===== src/rtl/pc_fetch_unit.sv =====
// PC register, single-outstanding fetch FSM and one-entry instruction slot.
// Redirects arriving mid-fetch are parked and replayed when the ack lands.
module pc_fetch_unit #(
    parameter logic [31:0] RESET_PC = 32'h0000_0000
) (
    input  logic        Clk,
    input  logic        Reset,
    input  logic        Stall,
    input  logic        BranchTaken,
    input  logic [31:0] BranchTarget,
    input  logic        JumpTaken,
    input  logic [31:0] JumpTarget,
    output logic [31:0] PCResult,
    input  logic [31:0] PCAddResult,
    output logic        IMemReq,
    output logic [31:0] IMemAddr,
    input  logic        IMemAck,
    input  logic [31:0] IMemData,
    output logic        InstrValid,
    output logic [31:0] Instruction,
    output logic [31:0] InstrPC
);

    typedef enum logic {IDLE, REQ} state_t;

    state_t      state;
    state_t      state_nxt;
    logic        redirect;
    logic [31:0] target;
    logic        consume;
    logic        pend_valid;
    logic [31:0] pend_target;

    assign redirect = JumpTaken | BranchTaken;
    assign target   = JumpTaken ? JumpTarget : BranchTarget;
    assign consume  = InstrValid & ~Stall;
    assign IMemAddr = PCResult;

    always_ff @(posedge Clk or posedge Reset) begin
        if (Reset) begin
            state <= IDLE;
        end else begin
            state <= state_nxt;
        end
    end

    always_comb begin
        state_nxt = state;
        IMemReq   = 1'b0;
        unique case (state)
            IDLE: begin
                if (!InstrValid || !Stall) begin
                    state_nxt = REQ;
                end
            end
            REQ: begin
                IMemReq = 1'b1;
                // a discarded response immediately re-issues at the new PC
                if (IMemAck && !redirect && !pend_valid) begin
                    state_nxt = IDLE;
                end
            end
            default: state_nxt = IDLE;
        endcase
    end

    always_ff @(posedge Clk or posedge Reset) begin
        if (Reset) begin
            PCResult    <= RESET_PC;
            InstrValid  <= 1'b0;
            Instruction <= 32'h0;
            InstrPC     <= 32'h0;
            pend_valid  <= 1'b0;
            pend_target <= 32'h0;
        end else if (state == IDLE) begin
            if (redirect) begin
                PCResult <= target;
            end
            if (redirect || consume) begin
                InstrValid <= 1'b0;
            end
        end else if (IMemAck) begin
            pend_valid <= 1'b0;
            if (redirect) begin
                PCResult   <= target;
                InstrValid <= 1'b0;
            end else if (pend_valid) begin
                PCResult <= pend_target;
                if (consume) begin
                    InstrValid <= 1'b0;
                end
            end else begin
                Instruction <= IMemData;
                InstrPC     <= PCResult;
                InstrValid  <= 1'b1;
                PCResult    <= PCAddResult;
            end
        end else if (redirect) begin
            // PC must hold while the fetch is in flight
            pend_valid  <= 1'b1;
            pend_target <= target;
            InstrValid  <= 1'b0;
        end else if (consume) begin
            InstrValid <= 1'b0;
        end
    end

endmodule


===== config.mk =====
export PLATFORM = ihp-sg13g2
export DESIGN_NAME = pc_fetch_unit
export DESIGN_NICKNAME = d
export VERILOG_FILES = /design/src/rtl/pc_fetch_unit.sv
export SDC_FILE = /design/constraint.sdc
export NUM_CORES = 1
export LEC_CHECK = 0
export CAP_MARGIN = 15
export CORE_ASPECT_RATIO = 0.8
export CORE_MARGIN = 17
export CORE_UTILIZATION = 33
export CTS_BUF_LIST = sg13g2_buf_8
export CTS_CLUSTER_SIZE = 4
export DETAILED_ROUTE_END_ITERATION = 16
export DONT_BUFFER_PORTS = 1
export GPL_TIMING_DRIVEN = 0
export SYNTH_ARGS = -nofsm -noshare
export SYNTH_HDL_FRONTEND = slang
export SYNTH_SLANG_ARGS = --single-unit

===== constraint.sdc =====
create_clock -name Clk -period 2.9 [get_ports Clk]
set_input_delay 0.145 -clock Clk [delete_from_list [all_inputs] [get_ports Clk]]
set_output_delay 0.145 -clock Clk [all_outputs]
set_load 0.01 [all_outputs]

==> metrics.md, run 1 <==
| Metric | Value |
|---|---|
| Total CTS buffers | 49 |
| Vias | approximately 3,700 |
| HPWL after detailed placement | 21,200 um |
| Hold buffer count at CTS | 34 |
| Clock skew after layout | ~0.0053 ns |
| Most repeated cell in the gate-level netlist after synthesis | sg13g2_mux2_1 |
| CTS tree | done |
| Clock network latency to the later pin of the worst-skew pair | approximately 0.30 ns |
| Most frequently used flop master after synthesis | sg13g2_dfrbpq_1 |
| Transition time at the pin with the least slew margin | ~0.42 ns |
| Slowest cell on the critical path | sg13g2_buf_1 |
| Number of nets in the layout | between 600 and 700 |
| Area grow syn2layout | 18.1% |
| Routed WL | between 20,000 and 30,000 um |
| Highest achievable clock rate | around 530 MHz |
| Destination of the worst register-to-register timing path | InstrPC[12]$_DFFE_PP0P_ |
| Floorplan Core Area | 33,500 um^2 |
| Per-cell routed wire length | about 48 um |
| H-Tree Depth | 5 |
| Cell area reported after detailed placement | between 10,000 and 15,000 um^2 |
| Via count of the first global-routing pass | between 4,000 and 5,000 |
| Post-CTS setup repair buffer count | 0 |
| Cell total after placement | ~470 |
| Global-route wire length before repair | about 38,000 um |
| Critical path type | reg2reg |
| Number of nets in the synthesized netlist | around 560 |
| Worst IR drop on VDD | between 0.005 and 0.006 V |
| Drt drc | 0 |
| Pins over their fanout limit | 1 |
| Share of post-route cells with drive strength above 1 | 0.141 |
| Yosys Warn Count | 1 |
| Data arrival time at the worst-slack endpoint | between 2 and 2.5 ns |
| Final max-slew violation count | 0 |
| Status | finished, violations left |
| Largest cells by area after synthesis | sg13g2_dfrbpq_1, sg13g2_mux2_1, sg13g2_buf_1, sg13g2_buf_8, sg13g2_buf_4 |
| Detailed-routed wire length on Metal4 | 207 um |
| Pre-Repair DR Iteration Count | 4 |
| Number of core rows | 43 |
| Wire length on Metal3 | around 12,000 um |
| Crit Reg-Reg Startpoint | state$_DFF_PP0_ |
| Initial antenna violation count | 0 |
| Final worst path period need | 1.90 ns |
| Most frequent cells after synthesis | sg13g2_mux2_1, sg13g2_dfrbpq_1, sg13g2_buf_1, sg13g2_buf_2, sg13g2_buf_8 |
| Buffers & Inverters on Critical Path | 5 |
| Final hold violations | 0 |
| CTS Root Cell | sg13g2_buf_8 |
| Top Ports | ~260 |
| Core Util, Final | 0.397 |
| Number of port buffers | 0 |
| Post-Syn Area per Cell | 26.3 um^2 |
| Placement Setup Slack | roughly 0.95 ns |
| Req. time, crit path | 3.08 ns |
| Antenna cells | 0 |
| Tap cells | 0 |
| Violated checks | fanout limit |
| Sort of element at the start of the critical path | flop |
| CTS clock-pin slew for the worst setup and hold paths | approximately 0.02 ns |
| Critical path cell sequence | buf_4 > nand2_1 > nor3_2 > buf_8 > buf_1 > buf_8 > buf_1 > mux2_1 |
| Post-synthesis instance area | between 10,000 and 15,000 um^2 |
| Smallest setup slack after layout | about 1 ns |
| Last weighted congestion value of the routability-driven placer | ~0.59 |
| # setup viols final | 0 |
| Clock sink count | ~130 |
| Synth top area share | 0.569 |
| Area of the die | ~48,000 um^2 |
| Library cells used by synthesis | 16 |
| Power density relative to cell area | between 400 and 500 nW/um^2 |
| Metal2 routed wirelength after detailed routing | between 10,000 and 15,000 um |
| Die outline height | 199 um |
| GRT Util Overall | 0.0722 |
| Cell depth of the worst setup path | 8 |
| Crit path to | InstrPC[12]$_DFFE_PP0P_ |
| Max Cap Violations | 0 |
| Reg-to-reg slack, setup | about 1 ns |
| Width of the die | 241 um |
| Starting DRT DRC Count | between 100 and 150 |
| Largest delay contributor family on the critical path | buffers and inverters |
| Resized cells post-CTS | 0 |
| Largest net degree at the start of global routing | 17 |
| Number of standard cells in the layout, taps in and fillers out | around 560 |
| Post-route standard cell area excluding fillers | 13,300 um^2 |
| Unrepaired setup endpoints after global routing | no |
| Maximum number of buffers from clock root to sink | 3 |
| Register bit count reported by yosys | roughly 130 |
| Final total power | between 5 and 6 mW |
| Number of vias per cell after detailed routing | around 6.7 |
| Largest stage delay on the critical path | ~0.34 ns |
| Biggest area consumer among synthesized cells | sg13g2_dfrbpq_1 |
| Worst setup EP type | flop |
| Leak pwr | around 1400 nW |
| Share of synthesized area occupied by flip-flops and latches | 0.569 |
| Count of nets left with antenna violations after detail routing | 0 |
| Final worst-path cycle share | 0.654 |
| Max-Slew Margin vs Limit | 0.834 |
| Cells on worst reg2reg path | 8 |
| Gate count after technology mapping | between 400 and 500 |
| Initial Utilization | 0.336 |
| Startpoint of the worst setup timing path | state$_DFF_PP0_ |
| Global route overflow | 0 |
| Class of the most critical hold timing path | in2reg |
| CP max FO | 8 |
cells by family (layout without fill, tap and decap cells):
family	Yosys count	in the layout	synth area share
buffers and inverters	60	190	0.0579
muxes	225	225	0.362
AOI/OAI and AO/OA	3	3	0.00241
DFF	131	131	0.569
and+or+nand+nor	10	10	0.00901
routing by layer:
| metal | track usage | vias up | share of wire |
|---|---|---|---|
| Metal5 | 0 | - | 0 |
| Metal4 | 0.000739 | 0 | 0.0078 |
| Metal3 | 0.117 | 34 | 0.45 |
| Metal2 | 0.177 | 1842 | 0.54 |
| Metal1 | - | 1873 | - |
state kept, by name, summed over array words and instances (netlist names):
register and flops:
pend_target 32, state 1, Instruction 32, InstrValid 1
IMemAddr 32, InstrPC 32, pend_valid 1
metrics by stage:
stage / TNS, ns / hold slack, ns
2_1_floorplan: 0 / 0.217
3_3_place_gp: -62.69 / 0.229
3_5_place_dp: 0 / 0.237
4_1_cts: 0 / 0.0191
5_1_grt: 0 / 0.0213
6_report: 0 / 0.0392
area by class of cell:
| type | instances | area, um^2 |
|---|---|---|
| Fill cell | 1950 | 20200 |
| Clock inverter | 3 | 16.3 |
| Sequential cell | 131 | 6420 |
| Timing Repair Buffer | 78 | 875 |
| Multi-Input combinational cell | 238 | 4210 |
| Clock buffer | 49 | 1160 |
| Buffer | 58 | 642 |
| Inverter | 2 | 10.9 |
layout by cell type, fill, tap and decap left out, types with 2 or more instances in the layout:
cell / instances
sg13g2_dfrbpq_1: 131
sg13g2_mux2_1: 225
sg13g2_nor3_2: 2
sg13g2_buf_2: 9
sg13g2_dlygate4sd3_1: 34
sg13g2_nor2_1: 2
sg13g2_inv_1: 5
sg13g2_buf_1: 76
sg13g2_a21oi_1: 2
sg13g2_nand2_1: 2
sg13g2_buf_4: 8
sg13g2_buf_8: 58
how the worst min path moves through the flow:
stage / from / to / depth (start not counted)
after detailed placement: IMemAck / pend_valid$_DFFE_PP0P_ / 1
after floorplan: IMemAck / pend_valid$_DFFE_PP0P_ / 1
after global routing: Stall / state$_DFF_PP0_ / 3
after global placement: IMemAck / pend_valid$_DFFE_PP0P_ / 1
after CTS: Stall / state$_DFF_PP0_ / 3
final: Stall / state$_DFF_PP0_ / 3
worst register-to-register path, stage delays in order (launching register included):
cell and delay, ns:
sg13g2_dfrbpq_1 0.25, sg13g2_buf_4 0.15, sg13g2_nand2_1 0.09, sg13g2_nor3_2 0.17
sg13g2_buf_8 0.13, sg13g2_buf_1 0.34, sg13g2_buf_8 0.18, sg13g2_buf_1 0.24
sg13g2_mux2_1 0.22
report_power, final:
group	switching, mW	internal, mW
Sequential	0.304	2.99
Combinational	0.213	0.389
Clock	0.603	1.24
Total	1.12	4.62
Note: power is estimated with default switching activity, not from simulation.
==> run 2, diff against run 1 <==
Settings changed: ABC_AREA from default to 1.
Clock period 2.9 ns to 1.7 ns, I/O delays scaled along.
==> run 2 against run 1 <==
The flow still finishes with violations (fanout limit). Combinational power grew 61%. Final area grew 12%. Sequential share of layout area is 5.1 points lower. Total power is 65% higher.
==> metrics.md, run 2 <==
| Metric | Value |
|---|---|
| Gate count after technology mapping | 905 (+110%) |
| Hold path cells | 4 (+1) |
| Number of nets in the layout | 1,213 (+75%) |
| Cell area reported after detailed placement | 12,900 um^2 (+11%) |
| Most used cells in the layout excluding fill and tap cells | sg13g2_nand2_1, sg13g2_dfrbpq_1, sg13g2_buf_1 |
| Share of post-route cells with drive strength above 1 | 0.0870 (-0.0543) |
| Top Ports | 264 (unchanged) |
| Count of nets left with antenna violations after detail routing | 0 (unchanged) |
| CTS clock-pin slew for the worst setup and hold paths | 0.02 ns (about the same) |
| Global-route wire length before repair | 49,100 um (+31%) |
| Power share of the sequential group | 0.566 (-0.008) |
| Cell total after placement | 974 (+110%) |
| Share of synthesized area occupied by flip-flops and latches | 0.520 (-0.0493) |
| Largest cells by area after synthesis | sg13g2_dfrbpq_1, sg13g2_nand2_1, sg13g2_o21ai_1, sg13g2_inv_1, sg13g2_buf_1 |
| Violated checks | fanout limit |
| Max-Slew Margin vs Limit | 0.892 (+0.0577) |
| Number of vias per cell after detailed routing | 5.65 (-16%) |
| Yosys Warn Count | 1 (unchanged) |
| Biggest area consumer among synthesized cells | sg13g2_dfrbpq_1 |
| Final worst-path cycle share | 0.911 (+0.257) |
| Initial antenna violation count | 0 (unchanged) |
| Most repeated cell in the gate-level netlist after synthesis | sg13g2_nand2_1 |
| Number of core rows | 45 (+4.7%) |
| Max Cap Violations | 0 (unchanged) |
| Data arrival time at the worst-slack endpoint | 1.70 ns (-0.37 ns) |
| Routed WL | 34,200 um (+28%) |
| Initial Utilization | 0.336 (about the same) |
| Clock network latency to the later pin of the worst-skew pair | 0.31 ns (about the same) |
| Reg-to-reg slack, setup | 0.15 ns (-0.85 ns) |
| Final worst path period need | 1.55 ns (-0.347 ns) |
| FILL cells | 2,334 (+20%) |
| Global route overflow | 0 (unchanged) |
| Leak pwr | 1450 nW (+5.1%) |
| Post-synthesis instance area | 12,400 um^2 (+9.5%) |
| Starting DRT DRC Count | 305 (+160%) |
| HPWL after detailed placement | 27,200 um (+28%) |
| Area grow syn2layout | 20.7% |
| Number of nets in the synthesized netlist | 1,039 (+85%) |
| Capture endpoint of the worst hold path | pend_target[10]$_DFFE_PP0P_ |
| Crit Reg-Reg Startpoint | pend_valid$_DFFE_PP0P_ |
| # setup viols final | 0 (unchanged) |
| Total CTS buffers | 49 (unchanged) |
| Die outline height | 207 um (+3.8%) |
| Sort of element at the start of the critical path | flop |
| Antenna cells | 0 (unchanged) |
| Largest delay contributor family on the critical path | buffers and inverters |
| Last weighted congestion value of the routability-driven placer | 0.590 (+0.19%) |
| Most frequently used flop master after synthesis | sg13g2_dfrbpq_1 |
| Final max-slew violation count | 0 (unchanged) |
| Maximum number of buffers from clock root to sink | 3 (unchanged) |
| Pre-Repair DR Iteration Count | 5 (+1) |
| Area of the die | 51,800 um^2 (+8.0%) |
| Transition time at the pin with the least slew margin | 0.271 ns (-0.145 ns) |
| NetSw | 2.02 mW (+81%) |
| Critical path type | reg2reg |
| Tap cells | 0 (unchanged) |
| Worst setup EP type | flop |
| Power density relative to cell area | 637 nW/um^2 (+48%) |
| Req. time, crit path | 1.85 ns (-1.23 ns) |
| Unrepaired setup endpoints after global routing | no |
| Slowest cell on the critical path | sg13g2_buf_2 |
| CTS Root Cell | sg13g2_buf_8 |
| Largest net degree at the start of global routing | 17 (unchanged) |
| H-Tree Depth | 5 (unchanged) |
| Part of the total power dissipated in combinational logic | 0.102 (-0.003) |
| Drt drc | 0 (unchanged) |
| CP max FO | 8 (unchanged) |
| Width of the die | 250 um (+4.0%) |
| Startpoint of the worst setup timing path | pend_valid$_DFFE_PP0P_ |
| Hold Path Origin | JumpTarget[10] |
| Per-cell routed wire length | 31.7 um (-34%) |
| Critical path cell sequence | buf_1 > nor2_1 > nor2b_2 > buf_2 > buf_16 > buf_2 > buf_8 > buf_1 > nand2_1 > o21ai_1 |
| Metal4 capacity usage during global routing | 0.000337 (-0.000402) |
| Largest stage delay on the critical path | 0.20 ns (-0.14 ns) |
| Clock Power Share | 0.332 (+0.011) |
| Commonest non-fill, non-tap cell in the layout | sg13g2_nand2_1 |
| Clock skew after layout | 0.00603 ns (+0.000763 ns) |
| Vias | 6,101 (+63%) |
| GRT Util Overall | 0.0856 (+0.0134) |
| Core Util, Final | 0.406 (+0.00863) |
| Destination of the worst register-to-register timing path | Instruction[8]$_DFFE_PP0P_ |
| Register bit count reported by yosys | 131 (unchanged) |
| Buffers & Inverters on Critical Path | 6 (+1) |
| Internal power of the cells | 7.47 mW (+62%) |
| Floorplan Core Area | 36,700 um^2 (+9.5%) |
| Via count of the first global-routing pass | 6,312 (+48%) |
| Most frequent cells after synthesis | sg13g2_nand2_1, sg13g2_dfrbpq_1, sg13g2_inv_1, sg13g2_o21ai_1, sg13g2_buf_1 |
| Status | finished, violations left |
| Worst IR drop on VDD | 0.0153 V (+200%) |
| GRT Metal3 Usage | 0.147 (+0.0300) |
| CTS tree | done |
| Switching portion of total power | 0.213 (+0.0178) |
| Clock sink count | 131 (unchanged) |
| Number of standard cells in the layout, taps in and fillers out | 1,080 (+93%) |
| Library cells used by synthesis | 19 (+3) |
| Post-route standard cell area excluding fillers | 14,900 um^2 (+12%) |
| Class of the most critical hold timing path | in2reg |
| Final hold violations | 0 (unchanged) |
| Synth top area share | 0.520 (-0.0493) |
| Pins over their fanout limit | 1 (unchanged) |
| Most Crowded Layer GR | Metal2 |
| Highest achievable clock rate | 646 MHz (+22%) |
| Cells on worst reg2reg path | 10 (+2) |
| Number of port buffers | 0 (unchanged) |
| Post-Syn Area per Cell | 13.6 um^2 (-48%) |
| Fraction of Metal2 tracks used by global routing | 0.200 (+0.0225) |
[run 2: cell types whose count changed after synthesis, moves of 3 or more]
cell / before / now
sg13g2_buf_1: 32 / 44
sg13g2_buf_2: 9 / 21
sg13g2_inv_1: 2 / 103
sg13g2_mux2_1: 225 / 0
sg13g2_buf_8: 9 / 12
sg13g2_o21ai_1: 1 / 98
sg13g2_buf_4: 8 / 2
sg13g2_nand2_1: 2 / 482
[run 2: worst max path at each step]
stage / endpoint / slack [ns] / cells past startpoint
4_1_cts: InstrPC[3]$_DFFE_PP0P_ / 0.04 / 9
2_1_floorplan: IMemAddr[0]$_DFFE_PP0P_ / 0.26 / 1
3_5_place_dp: InstrPC[27]$_DFFE_PP0P_ / -0.29 / 11
3_3_place_gp: InstrPC[18]$_DFFE_PP0P_ / -0.32 / 1
5_1_grt: Instruction[2]$_DFFE_PP0P_ / 0.02 / 10
6_report: Instruction[8]$_DFFE_PP0P_ / 0.15 / 10
[run 2: kinds of logic (layout without fill, tap and decap cells)]
logic type	after synthesis	count (layout)	share of synthesized area
AOI/OAI and AO/OA	101	101	0.0748
and+or+nand+nor	490	490	0.290
buffers and inverters	183	358	0.116
DFF	131	131	0.520
[run 2: through the flow]
| stage | hold WS, ns | total power, mW | setup slack, ns | setup TNS, ns |
|---|---|---|---|---|
| floorplan | 0.165 | 5.90 | 0.261 | 0 |
| global placement | 0.172 | 6.23 | -0.321 | -30.40 |
| detailed placement | 0.171 | 6.29 | -0.291 | -9.68 |
| CTS | 0.00103 | 9.54 | 0.0423 | 0 |
| global route | 0.00694 | 9.87 | 0.0198 | 0 |
| finish | 0.0125 | 9.49 | 0.152 | 0 |
[run 2: layout make-up]
type / instances / area, um^2 / area share
plain buffers: 80 / 867 / 0.0582
clock buffers: 49 / 1160 / 0.0775
clock inverters: 3 / 16.3 / 0.00109
inverters: 103 / 562 / 0.0377
multi-input cells: 591 / 4510 / 0.302
flip-flops and latches: 131 / 6420 / 0.430
repair buffers: 123 / 1390 / 0.0931
[run 2: power groups by stage]
stage	clock network (mW)	registers, mW	logic [mW]
global placement	0	5.43	0.803
floorplan	0	5.25	0.649
detailed placement	0	5.41	0.879
CTS	3.19	5.39	0.963
finish	3.16	5.37	0.967
global route	3.34	5.44	1.08
[run 2: repair_timing]
| action | in CTS | in global routing |
|---|---|---|
| setup buffers | 0 | 0 |
| resized for setup | 1 | 2 |
| hold buffers | 52 | 2 |
| endpoints found under the hold margin | 44 | 2 |
| endpoints found under the setup margin | 36 | 13 |
[run 2: tightest hold or removal path, stage by stage]
cell and delay [ns]:
sg13g2_nand2_1 0.03, sg13g2_nand2_1 0.07, sg13g2_nand2_1 0.05, sg13g2_o21ai_1 0.04
[run 2: per-layer routing]
metal   vias up  wire length (um)
Metal3      120             16200
Metal1     3142                 -
Metal5        -                18
Metal4        2               791
Metal2     2837             17200
==> run 3, diff against run 2 <==
Settings changed: CELL_PAD_IN_SITES_DETAIL_PLACEMENT from default to 1, CELL_PAD_IN_SITES_GLOBAL_PLACEMENT from default to 2, GPL_TIMING_DRIVEN 0 to default, PLACE_DENSITY_LB_ADDON from default to 0.1.
Clock period 1.7 ns to 1.5 ns, I/O delays scaled along.
==> run 3 against run 2 <==
The run still ends with fanout limit unresolved. Sequential power grew 14%. Clock power grew 13%. Wire length shrank 4.3%. Maximum frequency increased by 15%. Sequential share of layout area increased by 2.1 points. Largest power group unchanged.
==> metrics.md, run 3 (same netlist as run 2, synthesis figures left out) <==
| Metric | Value |
|---|---|
| Status | finished, violations left |
| Violated checks | fanout limit |
| Global route overflow | 0 (unchanged) |
| FILL cells | 2,645 (+13%) |
| Total CTS buffers | 49 (unchanged) |
| Width of the die | 250 um (unchanged) |
| Via count of the first global-routing pass | 6,373 (+0.97%) |
| Pre-Repair DR Iteration Count | 4 (-1) |
| Req. time, crit path | 1.66 ns (-0.19 ns) |
| Commonest non-fill, non-tap cell in the layout | sg13g2_nand2_1 |
| Startpoint of the worst setup timing path | state$_DFF_PP0_ |
| CTS clock-pin slew for the worst setup and hold paths | 0.03 ns (about the same) |
| Number of nets in the layout | 1,154 (-4.9%) |
| Class of the most critical hold timing path | in2reg |
| Clock skew after layout | 0.00746 ns (+0.00144 ns) |
| Final total power | 10.7 mW (+12%) |
| Number of core rows | 45 (unchanged) |
| Worst setup EP type | flop |
| H-Tree Depth | 5 (unchanged) |
| Sum Neg Setup Slack | 0 ns (unchanged) |
| Crit Reg-Reg Startpoint | state$_DFF_PP0_ |
| Largest net degree at the start of global routing | 37 (+20) |
| CTS tree | done |
| Power density relative to cell area | 749 nW/um^2 (+18%) |
| Cells on worst reg2reg path | 6 (-4) |
| # setup viols final | 0 (unchanged) |
| Last weighted congestion value of the routability-driven placer | 0.544 (-7.8%) |
| Unrepaired setup endpoints after global routing | no |
| CTS Root Cell | sg13g2_buf_8 |
| Metal4 capacity usage during global routing | 0.000421 (+0.0000842) |
| Placement Setup Slack | 0.190 ns (+0.481 ns) |
| Starting DRT DRC Count | 249 (-18%) |
| Number of vias per cell after detailed routing | 5.69 (+0.66%) |
| Power share of the sequential group | 0.575 (+0.009) |
| Vias | 5,806 (-4.8%) |
| Share of post-route cells with drive strength above 1 | 0.0705 (-0.0165) |
| NetSw | 2.25 mW (+12%) |
| GRT Metal3 Usage | 0.137 (-0.0103) |
| Final worst-path cycle share | 0.897 (-0.0136) |
| Final hold violations | 0 (unchanged) |
| Highest achievable clock rate | 743 MHz (+15%) |
| Storage cell area | 6420 um^2 (unchanged) |
| Post-CTS setup repair buffer count | 0 (unchanged) |
| Most used cells in the layout excluding fill and tap cells | sg13g2_nand2_1, sg13g2_dfrbpq_1, sg13g2_inv_1 |
| Top Ports | 264 (unchanged) |
| Clock sink count | 131 (unchanged) |
| Die outline height | 207 um (unchanged) |
| Count of nets left with antenna violations after detail routing | 0 (unchanged) |
| Worst IR drop on VDD | 0.0375 V (+150%) |
| Routed WL | 32,800 um (-4.3%) |
| Max Cap Violations | 0 (unchanged) |
| Worst hold slack | 0.0129 ns (+0.000357 ns) |
| Per-cell routed wire length | 32.1 um (+1.2%) |
| Final worst path period need | 1.35 ns (-0.203 ns) |
| Reg-to-reg slack, setup | 0.15 ns (about the same) |
| Switching portion of total power | 0.212 (-0.00136) |
| Pins over their fanout limit | 1 (unchanged) |
| Initial antenna violation count | 0 (unchanged) |
| Leak pwr | 1390 nW (-3.9%) |
| Destination of the worst register-to-register timing path | pend_target[29]$_DFFE_PP0P_ |
| Cell total after placement | 920 (-5.5%) |
| Global-route wire length before repair | 48,400 um (-1.5%) |
| CP max FO | 8 (unchanged) |
| Antenna cells | 0 (unchanged) |
| Final max-slew violation count | 0 (unchanged) |
| Transition time at the pin with the least slew margin | 0.279 ns (+0.00804 ns) |
| HPWL after detailed placement | 25,500 um (-6.1%) |
| Area grow syn2layout | 15.2% |
| Number of port buffers | 0 (unchanged) |
| Smallest setup slack after layout | 0.154 ns (+0.00257 ns) |
| Tap cells | 0 (unchanged) |
| Clock network latency to the later pin of the worst-skew pair | 0.30 ns (about the same) |
| Number of standard cells in the layout, taps in and fillers out | 1,021 (-5.5%) |
| Initial Utilization | 0.336 (unchanged) |
| Critical path type | reg2reg |
| Internal power of the cells | 8.40 mW (+12%) |
| Maximum number of buffers from clock root to sink | 3 (unchanged) |
| Data arrival time at the worst-slack endpoint | 1.50 ns (-0.20 ns) |
| Most Crowded Layer GR | Metal2 |
| Drt drc | 0 (unchanged) |
| Crit path to | pend_target[29]$_DFFE_PP0P_ |
| Sort of element at the start of the critical path | flop |
| Max-Slew Margin vs Limit | 0.889 (-0.00321) |
| Multi-input logic area | 4510 um^2 (unchanged) |
| GRT Util Overall | 0.0832 (-0.00242) |
| Area of the die | 51,800 um^2 (unchanged) |
| Clock Power Share | 0.336 (+0.004) |
| Floorplan Core Area | 36,700 um^2 (unchanged) |
| Fraction of Metal2 tracks used by global routing | 0.202 (+0.00202) |
| Part of the total power dissipated in combinational logic | 0.088 (-0.014) |
## run 3: cell types whose count changed in the layout (fill, tap and decap cells not counted)
cell / delta
sg13g2_buf_1: -32
sg13g2_buf_2: -13
sg13g2_buf_8: -10
sg13g2_dlygate4sd3_1: -5
sg13g2_buf_4: +2
sg13g2_buf_16: -1
## run 3: how the worst min path moves through the flow
stage | start | to | slack, ns | cells past startpoint
global placement | IMemData[3] | Instruction[3]$_DFFE_PP0P_ | 0.18 | 2
finish | BranchTarget[9] | pend_target[9]$_DFFE_PP0P_ | 0.01 | 4
detailed placement | IMemData[10] | Instruction[10]$_DFFE_PP0P_ | 0.18 | 2
CTS | BranchTarget[3] | pend_target[3]$_DFFE_PP0P_ | 0.0001 | 4
global route | BranchTarget[4] | pend_target[4]$_DFFE_PP0P_ | 0.004 | 4
floorplan | IMemAck | pend_valid$_DFFE_PP0P_ | 0.16 | 1
## run 3: cell type report
class	instances	share of cell area
flip-flops and latches	131	0.451
multi-input cells	591	0.317
clock buffers	49	0.0812
clock inverters	3	0.00115
repair buffers	144	0.110
inverters	103	0.0395
## run 3: power groups by stage
stage	logic, mW	registers [mW]	clock network, mW
6_report	0.943	6.13	3.58
5_1_grt	1.09	6.21	3.82
4_1_cts	0.950	6.17	3.65
3_5_place_dp	0.862	6.19	0
3_3_place_gp	0.825	6.19	0
2_1_floorplan	0.736	5.95	0
## run 3: timing repair
| action | in CTS | in global routing |
|---|---|---|
| hold buffers | 47 | 2 |
| gates resized for setup | 0 | 0 |
| endpoints found under the hold margin | 42 | 2 |
## run 3: metal layers
layer / vias to the layer above / wire length (um)
Metal4: 0 / 181
Metal5: - / 0
Metal2: 2746 / 17800
Metal1: 3030 / -
Metal3: 30 / 14700
## run 3: through the flow
stage                     cell area (um^2)   util
after floorplan                      12400      -
after global placement               12300  0.334
after detailed placement             12300  0.334
after CTS                            14200  0.386
after global routing                 14200  0.387
final                                14200  0.387
## run 3: worst max-delay path, cell delays in order, from the launching register on
cell             delay, ns
sg13g2_dfrbpq_1       0.26
sg13g2_inv_1          0.16
sg13g2_nor3_1         0.20
sg13g2_buf_1          0.21
sg13g2_buf_1          0.21
sg13g2_nand2_1        0.09
sg13g2_o21ai_1        0.06
